**src/rtl/conv_enc_pkg.sv**
```systemverilog
// Shared constants, state type and the rate-1/2 K=7 encoder equation
// used by the tail-biting convolutional encoder.
package conv_enc_pkg;

  localparam int K = 7;
  localparam logic [K-1:0] G1 = 7'o171;
  localparam logic [K-1:0] G2 = 7'o133;

  typedef enum logic {LOAD, ENCODE} enc_state_t;

  // Window is {b, sr1..sr6}; the tap MSB lines up with the current bit.
  function automatic logic [1:0] conv_pair(input logic b, input logic [K-2:0] sr);
    logic [K-1:0] win;
    win = {b, sr};
    return {^(win & G1), ^(win & G2)};
  endfunction

endpackage

```
**src/rtl/conv_enc_core.sv**
```systemverilog
// Encoder shift register with tail-biting preload. Produces the coded pair
// for the bit that becomes current after this cycle's init/step update.
module conv_enc_core
  import conv_enc_pkg::*;
(
  input  logic       clk,
  input  logic       reset,
  input  logic       init,
  input  logic [5:0] init_value,
  input  logic       step,
  input  logic       b,
  input  logic       b_nxt,
  output logic [5:0] sr,
  output logic [1:0] xy_nxt
);

  // sr[5] is sr1 (most recent bit), sr[0] is sr6.
  logic [5:0] sr_d;

  always_comb begin
    sr_d = sr;
    if (init)
      sr_d = init_value;
    else if (step)
      sr_d = {b, sr[5:1]};
  end

  assign xy_nxt = conv_pair(b_nxt, sr_d);

  always_ff @(posedge clk) begin
    if (reset)
      sr <= '0;
    else
      sr <= sr_d;
  end

endmodule

```
**src/rtl/tailbiting_conv_encoder.sv**
```systemverilog
// Tail-biting rate-1/2 K=7 convolutional encoder: buffers one block, preloads
// the shift register with the block's last 6 bits, then emits one pair per bit.
//
//   state  | meaning
//   LOAD   | accepting block bits into the buffer (in_ready=1)
//   ENCODE | draining coded pairs to the interleaver (out_valid=1)
module tailbiting_conv_encoder
  import conv_enc_pkg::*;
#(
  parameter int BLOCK_BITS = 96,
  parameter int CW         = $clog2(BLOCK_BITS)
) (
  input  logic       clk,
  input  logic       reset,
  input  logic       in_valid,
  input  logic       in_bit,
  output logic       in_ready,
  output logic       out_valid,
  output logic [1:0] out_xy,
  output logic       out_last,
  input  logic       out_ready
);

  localparam logic [CW-1:0] CNT_LAST = CW'(BLOCK_BITS - 1);

  enc_state_t            state;
  logic [CW-1:0]         cnt;
  logic [BLOCK_BITS-1:0] buffer;

  logic          cnt_at_last;
  logic [CW-1:0] cnt_inc;
  logic [CW-1:0] nxt_idx;
  logic          load_accept;
  logic          init;
  logic          step;
  logic [5:0]    init_value;
  logic [5:0]    sr;
  logic [1:0]    xy_nxt;

  assign cnt_at_last = (cnt == CNT_LAST);
  assign cnt_inc     = cnt + CW'(1);
  assign load_accept = (state == LOAD) && in_valid;
  assign init        = load_accept && cnt_at_last;
  assign step        = (state == ENCODE) && out_ready;

  // The bit accepted this cycle is not in the buffer yet, so it feeds sr1 directly.
  assign init_value  = {in_bit, buffer[BLOCK_BITS-2 -: 5]};
  assign nxt_idx     = (init || cnt_at_last) ? '0 : cnt_inc;

  always_ff @(posedge clk) begin
    if (load_accept)
      buffer[cnt] <= in_bit;
  end

  conv_enc_core u_core (
    .clk        (clk),
    .reset      (reset),
    .init       (init),
    .init_value (init_value),
    .step       (step),
    .b          (buffer[cnt]),
    .b_nxt      (buffer[nxt_idx]),
    .sr         (sr),
    .xy_nxt     (xy_nxt)
  );

  always_ff @(posedge clk) begin
    if (reset) begin
      state     <= LOAD;
      cnt       <= '0;
      in_ready  <= 1'b1;
      out_valid <= 1'b0;
      out_xy    <= 2'b00;
      out_last  <= 1'b0;
    end else begin
      case (state)
        LOAD: begin
          if (in_valid) begin
            if (cnt_at_last) begin
              state     <= ENCODE;
              cnt       <= '0;
              in_ready  <= 1'b0;
              out_valid <= 1'b1;
              out_xy    <= xy_nxt;
              out_last  <= 1'b0;
            end else begin
              cnt <= cnt_inc;
            end
          end
        end
        ENCODE: begin
          if (out_ready) begin
            if (cnt_at_last) begin
              state     <= LOAD;
              cnt       <= '0;
              in_ready  <= 1'b1;
              out_valid <= 1'b0;
              out_xy    <= 2'b00;
              out_last  <= 1'b0;
            end else begin
              cnt      <= cnt_inc;
              out_xy   <= xy_nxt;
              out_last <= (cnt_inc == CNT_LAST);
            end
          end
        end
        default: begin
          state <= LOAD;
          cnt   <= '0;
        end
      endcase
    end
  end

  logic unused_sr;
  assign unused_sr = ^sr;

endmodule
```
**config.mk**
```make
export PLATFORM = asap7
export DESIGN_NAME = tailbiting_conv_encoder
export DESIGN_NICKNAME = d
export VERILOG_FILES = /design/src/rtl/conv_enc_pkg.sv /design/src/rtl/conv_enc_core.sv /design/src/rtl/tailbiting_conv_encoder.sv
export SDC_FILE = /design/constraint.sdc
export NUM_CORES = 1
export LEC_CHECK = 0
export BUFFER_PORTS_ARGS = -buffer_cell BUFx3_ASAP7_75t_R
export CAP_MARGIN = 30
export CORE_MARGIN = 1.5
export CORE_UTILIZATION = 40
export CORNER = TC
export DETAILED_ROUTE_END_ITERATION = 10
export GPL_TIMING_DRIVEN = 0
export SYNTH_ARGS = -nofsm -noshare
export SYNTH_HDL_FRONTEND = slang
export SYNTH_SLANG_ARGS = --single-unit
```
**constraint.sdc**
```tcl
# times in ps, capacitances in fF
create_clock -name clk -period 465 [get_ports clk]
set_input_delay 23.25 -clock clk [delete_from_list [all_inputs] [get_ports clk]]
set_output_delay 23.25 -clock clk [all_outputs]
set_load 2 [all_outputs]
```
==> flow_metrics.py, run 1 <==
metrics = {
    "worst_setup_path": {
        "critPathLaunchType": "flip-flop",
        "timing.critical_path.to_type": "flip-flop",
        "path_class": "reg2reg",
        "critical_path.slowest_cell": "DFFHQNx1_ASAP7_75t_R",
        "required_ps": 545,
        "timing.critical_path.cells": "BUFx3 -> BUFx2 -> NAND2x1 -> OA222x2 -> AO221x1 -> OA211x2 -> AOI211x1 -> OR3x1 -> XNOR2x1 -> XOR2x1 -> AO32x2",
        "arrival_ps": 537,
        "worst_path_max_fanout": 10,
        "critical_path.max_stage_delay_ps": 62,
    },
    "clock_tree": {
        "clock_path_buffers": 2,
        "h-tree-depth": 4,
        "clkLatencyLatePin_ps": 88,
        "numCtsBuffers": 17,
        "clkSinkCount": 115,
        "clock-root-buffer": "BUFx4_ASAP7_75t_R",
        "postCtsSetupRepairBufs": 0,
        "clk_pin_slew_worst_paths_ps": 14,
        "clock_tree_from_tritoncts": "done",
    },
    "timing": {
        "timing_max_transition_violations_final": 0,
        "grt_setup_unrepaired": "false",
        "finalCritPeriodShare_pct": 98.4,
        "period_minus_slack_ps": 458,
        "final.setup.tns_ps": 0,
        "finalClockSkew_ps": 6.55,
        "maxSlewHeadroom_pct": 66.0,
        "finalHoldWorstSlack_ps": 1.16,
        "report.final.hold_viol_count": 0,
        "worst_pin_slew_ps": 109,
        "finalSetupViolations": 0,
        "fmax_mhz": 2180,
    },
    "yosys": {
        "sequential_area_share_after_synthesis_pct": 32.6,
        "syn-cell-area_um2": 103,
        "synth.avg_cell_area_um2": 0.119,
        "netlist_instances": 865,
        "netlist-cell-type-count": 36,
        "number_of_synthesized_register_bits": 115,
        "yosys_warnings": 1,
        "synth.net_count": 870,
    },
    "floorplanning": {
        "initial_core_util_pct": 41.0,
        "floorplan.die.height_um": 19.0,
        "top_level_ports": 10,
        "die-width_um": 19.0,
        "floorplan.rows": 58,
        "core_area_um2": 250,
        "total_die_area_um2": 362,
    },
    "global_routing": {
        "track_usage_pct": 9.52,
        "overflow_left_after_global_routing": 0,
        "grt_max_degree": 17,
        "grt_first_pass_wirelength_mm": 4.21,
        "grt_pass1_vias": 7001,
    },
    "place": {
        "gp_congestion": 0.611,
        "cell_total_after_placement": 987,
        "detailedPlacementHpwl_mm": 2.04,
        "buffer_ports.inserted": 6,
    },
    "power": {
        "power.ir.vdd_worst_mv": 2.36,
        "p_per_area_mw_per_mm2": 7640,
        "overall_power_consumption_mw": 0.863,
        "power_leakage_nw": 113,
    },
    "drt": {
        "drt_wl_total_mm": 2.92,
        "route.vias.total": 8339,
        "detail_route.drc_violations": 0,
        "final_antenna_net_count": 0,
        "m2Wirelength_mm": 1.20,
        "drt_pass1_iterations": 5,
        "route.detailed.vias_per_inst": 8.18,
        "initialDrtViolationCount": 217,
        "routed_length_per_placed_instance_um": 2.86,
        "m4WireLength_um": 275,
        "m3WireLength_mm": 1.39,
    },
    "min_path": {
        "hp-class": "in2reg",
    },
    "layout": {
        "post_route_cells_drive_above_1_share_pct": 33.7,
        "fillCellCount": 1312,
        "fin_util_pct": 45.1,
        "final-instance-count-excl-fill": 1020,
        "antennaDiodeCount": 0,
        "layout.nets": 898,
        "flow.area_growth_from_synthesis_pct": 9.92,
    },
    "outcome": {
        "outcome": "completed",
    },
    "flow_run": {
        "max-cap-violations": 0,
    },
}
-- cells in the mapped netlist --
cell / count / area (µm²)
AND4x1_ASAP7_75t_R: 10 / 1.02
AO32x1_ASAP7_75t_R: 7 / 0.816
AO221x1_ASAP7_75t_R: 13 / 1.90
INVx1_ASAP7_75t_R: 51 / 2.23
XNOR2x2_ASAP7_75t_R: 6 / 0.962
AND5x1_ASAP7_75t_R: 1 / 0.117
AND3x1_ASAP7_75t_R: 60 / 5.25
AO22x1_ASAP7_75t_R: 6 / 0.787
BUFx3_ASAP7_75t_R: 5 / 0.437
AO32x2_ASAP7_75t_R: 2 / 0.262
NOR2x1_ASAP7_75t_R: 67 / 5.86
INVx2_ASAP7_75t_R: 2 / 0.117
OA211x2_ASAP7_75t_R: 40 / 4.67
OAI22x1_ASAP7_75t_R: 3 / 0.437
AOI21x1_ASAP7_75t_R: 18 / 2.10
BUFx2_ASAP7_75t_R: 56 / 4.08
AND2x2_ASAP7_75t_R: 86 / 7.52
OA222x2_ASAP7_75t_R: 6 / 1.05
BUFx6f_ASAP7_75t_R: 2 / 0.292
NAND2x1_ASAP7_75t_R: 77 / 6.74
XOR2x1_ASAP7_75t_R: 1 / 0.175
AOI211x1_ASAP7_75t_R: 4 / 0.700
OR3x1_ASAP7_75t_R: 27 / 2.36
OR4x1_ASAP7_75t_R: 8 / 0.816
OR2x2_ASAP7_75t_R: 25 / 2.19
AOI22x1_ASAP7_75t_R: 2 / 0.292
AO222x2_ASAP7_75t_R: 3 / 0.525
DFFHQNx1_ASAP7_75t_R: 115 / 33.5
AO21x1_ASAP7_75t_R: 116 / 10.1
AND4x2_ASAP7_75t_R: 1 / 0.117
OA22x2_ASAP7_75t_R: 2 / 0.292
OAI21x1_ASAP7_75t_R: 11 / 1.28
OA21x2_ASAP7_75t_R: 27 / 2.76
AOI221x1_ASAP7_75t_R: 1 / 0.204
XNOR2x1_ASAP7_75t_R: 3 / 0.525
XOR2x2_ASAP7_75t_R: 1 / 0.160
-- report_power, final --
part,switching (mW),internal [mW]
Combinational,0.0788,0.0700
Clock,0.131,0.254
Sequential,0.0126,0.316
Total,0.222,0.640
-- cell usage in the layout (no fill, tap or decap), types with 4 or more instances in the layout --
master / instances
NOR2x1_ASAP7_75t_R: 67
AOI21x1_ASAP7_75t_R: 18
AND4x1_ASAP7_75t_R: 10
AO22x1_ASAP7_75t_R: 6
INVx1_ASAP7_75t_R: 51
BUFx3_ASAP7_75t_R: 11
BUFx10_ASAP7_75t_R: 19
BUFx2_ASAP7_75t_R: 59
DFFHQNx1_ASAP7_75t_R: 115
AO32x1_ASAP7_75t_R: 7
OR4x1_ASAP7_75t_R: 8
AO221x1_ASAP7_75t_R: 13
AND3x1_ASAP7_75t_R: 60
OR3x1_ASAP7_75t_R: 27
OAI21x1_ASAP7_75t_R: 11
OA222x2_ASAP7_75t_R: 6
INVx3_ASAP7_75t_R: 5
XNOR2x2_ASAP7_75t_R: 6
AND2x2_ASAP7_75t_R: 86
OA211x2_ASAP7_75t_R: 40
AOI211x1_ASAP7_75t_R: 4
OA21x2_ASAP7_75t_R: 27
NAND2x1_ASAP7_75t_R: 75
AO21x1_ASAP7_75t_R: 116
OR2x2_ASAP7_75t_R: 25
-- layer usage --
metal  up-vias  global-route usage [%]  part of all wire, %
M7           -                   0.264                 0.31
M6           4                       0                    0
M5           4                    1.80                  1.6
M4          58                    2.28                  9.4
M3         563                    18.7                   48
M2        4653                    23.3                   41
M1        3057                       -                    -
-- worst paths after layout --
check        startpoint         to  slack (ps)  cells past startpoint
max              cnt[1]  out_xy[0]           7                     11
min               reset     cnt[6]           1                      4
max reg2reg      cnt[1]  out_xy[0]           7                     11
min reg2reg    in_ready   in_ready          66                      2
-- logic make-up after synthesis --
group                     after synthesis  synth area share (%)
buffers and inverters                 116                  6.97
and+or+nand+nor                       362                  31.1
AOI/OAI and AO/OA                     261                  27.5
xor gates and xnor gates               11                  1.77
DFF                                   115                  32.6
-- final cells by class --
class,count,area (µm²),share of cell area [%]
well taps,116,3.38,3.00
flip-flops and latches,115,33.5,29.7
multi-input cells,634,62.1,55.0
clock inverters,4,0.292,0.258
plain buffers,63,4.86,4.30
repair buffers,9,0.744,0.659
clock buffers,26,5.60,4.96
inverters,53,2.36,2.09
-- sequential cells by signal, summed over array words and instances (netlist names) --
register	flops
cnt	7
buffer	96
u_core.sr	6
out_valid	1
state	1
out_last	1
out_xy	2
in_ready	1
-- per-stage QoR --
step | setup WS (ps) | cell area (µm²)
after floorplan | 56.9 | 103
after global placement | 3.39 | 107
after detailed placement | 5.20 | 107
after CTS | 0.578 | 113
after global routing | 2.04 | 113
final | 7.27 | 113
-- critical path, delay by kind of cell, from the launching register on --
family	cells	cell delay [ps]
AND/OR/NAND/NOR	2	86
buffers and inverters	2	80
AO/OA/AOI/OAI	5	157
flip-flops	1	62
XOR/XNOR	2	61
-- timing repair --
action / 4_1_cts / 5_1_grt
gates resized for setup: 0 / 5
hold buffers: 3 / 0
setup endpoints to repair: 0 / 2
endpoints found under the hold margin: 8 / 0
Power figures use the tool's default switching activity.
==> run 2: changes to the inputs <==
--- a/config.mk
+++ b/config.mk
@@ -7,7 +7,7 @@
 export LEC_CHECK = 0
 export BUFFER_PORTS_ARGS = -buffer_cell BUFx3_ASAP7_75t_R
 export CAP_MARGIN = 30
-export CORE_MARGIN = 1.5
+export CORE_MARGIN = 2
 export CORE_UTILIZATION = 40
 export CORNER = TC
 export DETAILED_ROUTE_END_ITERATION = 10
==> flow_metrics.py, run 2 (synthesized netlist as in run 1, its figures left out) <==
metrics = {
    "layout": {
        "largest_register": "buffer",
        "layout.nets": 898,
        "layout.cells.most_common_list": "AO21x1_ASAP7_75t_R (116), DFFHQNx1_ASAP7_75t_R (115), AND2x2_ASAP7_75t_R (86)",
        "post_route_cells_drive_above_1_share_pct": 33.9,
        "top_regs": "buffer (96), cnt (7), u_core.sr (6)",
        "most_common_cell_after_layout_fill_and_taps_aside": "AO21x1_ASAP7_75t_R",
        "flow.area_growth_from_synthesis_pct": 10.4,
        "largest_register_ffs": 96,
        "antennaDiodeCount": 0,
    },
    "drt": {
        "m4WireLength_um": 271,
        "m2Wirelength_mm": 1.19,
        "drt_pass1_iterations": 4,
        "initialDrtViolationCount": 221,
        "detail_route.drc_violations": 0,
        "drt_wl_total_mm": 2.89,
        "route.vias.total": 8201,
        "routed_length_per_placed_instance_um": 2.83,
        "final_antenna_net_count": 0,
        "m3WireLength_mm": 1.33,
        "routed.top_layer": "M5",
        "route.detailed.vias_per_inst": 8.03,
    },
    "clock_tree": {
        "clock-root-buffer": "BUFx4_ASAP7_75t_R",
        "clock_path_buffers": 2,
        "clock_tree_from_tritoncts": "done",
        "h-tree-depth": 4,
        "clk_pin_slew_worst_paths_ps": 16,
        "clkLatencyLatePin_ps": 88,
        "numCtsBuffers": 17,
        "postCtsSetupRepairBufs": 0,
        "clkSinkCount": 115,
    },
    "timing": {
        "worst_pin_slew_ps": 111,
        "final.setup.tns_ps": 0,
        "finalSetupViolations": 0,
        "maxSlewHeadroom_pct": 65.2,
        "fmax_mhz": 2190,
        "finalClockSkew_ps": 8.46,
        "finalHoldWorstSlack_ps": 4.37,
        "report.final.hold_viol_count": 0,
        "finalCritPeriodShare_pct": 98.3,
        "grt_setup_unrepaired": "false",
        "timing_max_transition_violations_final": 0,
        "period_minus_slack_ps": 457,
        "worst_slack_ps": 7.95,
    },
    "worst_setup_path": {
        "critPathLaunchType": "flip-flop",
        "required_ps": 542,
        "arrival_ps": 534,
        "path_class": "reg2reg",
        "timing.critical_path.to_type": "flip-flop",
        "worst_path_max_fanout": 10,
    },
    "floorplanning": {
        "die-width_um": 20.0,
        "core_area_um2": 249,
        "floorplan.die.height_um": 20.0,
        "total_die_area_um2": 401,
        "initial_core_util_pct": 41.2,
        "floorplan.rows": 58,
        "top_level_ports": 10,
    },
    "global_routing": {
        "grt_max_degree": 17,
        "grt_pass1_vias": 7133,
        "grt_first_pass_wirelength_mm": 4.23,
        "overflow_left_after_global_routing": 0,
        "track_usage_pct": 8.47,
    },
    "power": {
        "power.ir.vdd_worst_mv": 4.78,
        "p_per_area_mw_per_mm2": 7820,
        "power_leakage_nw": 114,
        "overall_power_consumption_mw": 0.887,
    },
    "min_path": {
        "hp-class": "in2reg",
    },
    "place": {
        "detailedPlacementHpwl_mm": 2.05,
        "place_worst_setup_slack_ps": 2.83,
        "buffer_ports.inserted": 6,
        "gp_congestion": 0.608,
    },
    "flow_run": {
        "max-cap-violations": 0,
    },
    "outcome": {
        "outcome": "completed",
    },
}
[run 2: cell types whose count changed in the layout (fill, tap and decap cells not counted)]
cell                 previous run  this run
BUFx2_ASAP7_75t_R              59        60
BUFx24_ASAP7_75t_R              3         4
BUFx3_ASAP7_75t_R              11        12
INVx3_ASAP7_75t_R               5         3
NAND2x1_ASAP7_75t_R            75        74
NAND2x2_ASAP7_75t_R             2         3
[run 2: layer usage]
layer	track usage, %	vias up
M7	0	-
M6	0	0
M5	2.26	0
M4	1.81	73
M3	16.4	582
M2	20.7	4489
M1	-	3057
[run 2: power breakdown]
part           internal (mW)  leakage (nW)  switching, mW
combinational         0.0701          79.5         0.0790
clock                  0.280          9.52          0.129
sequential             0.316          24.8         0.0126
[run 2: cell type report]
cell class	count	area, µm²
Fill cell	1307	136
Multi-Input combinational cell	634	62.2
Sequential cell	115	33.5
Clock buffer	29	6.23
Buffer	63	4.83
Tap cell	116	3.38
Inverter	53	2.36
Timing Repair Buffer	9	0.744
Clock inverter	2	0.146
[run 2: worst max-delay path, cell delays in order (launching register included)]
cell	delay (ps)
DFFHQNx1_ASAP7_75t_R	62
BUFx3_ASAP7_75t_R	38
BUFx2_ASAP7_75t_R	46
AND2x2_ASAP7_75t_R	47
AO21x1_ASAP7_75t_R	27
AO221x1_ASAP7_75t_R	31
OA21x2_ASAP7_75t_R	19
AO32x1_ASAP7_75t_R	29
AO221x1_ASAP7_75t_R	34
AO21x1_ASAP7_75t_R	24
OA21x2_ASAP7_75t_R	27
XNOR2x1_ASAP7_75t_R	20
AO32x2_ASAP7_75t_R	36
[run 2: stage by stage]
step / area, µm² / std cells / util [%]
after global routing: 113 / 1021 / 45.5
final: 113 / 1021 / 45.5
after detailed placement: 107 / 987 / 42.7
after floorplan: 103 / 865 / -
after CTS: 113 / 1021 / 45.4
after global placement: 107 / 987 / 42.7
[run 2: worst paths after layout]
check	startpoint	cells past startpoint	to	slack, ps
min	reset	4	u_core.sr[3]	4
min reg2reg	in_ready	2	in_ready	66
max reg2reg	cnt[1]	12	out_xy[1]	8
max	cnt[1]	12	out_xy[1]	8
[run 2: repair_timing]
item,in CTS,in global routing
hold buffers,3,0
resized for setup,1,4
endpoints found under the hold margin,8,0
setup endpoints to repair,1,2
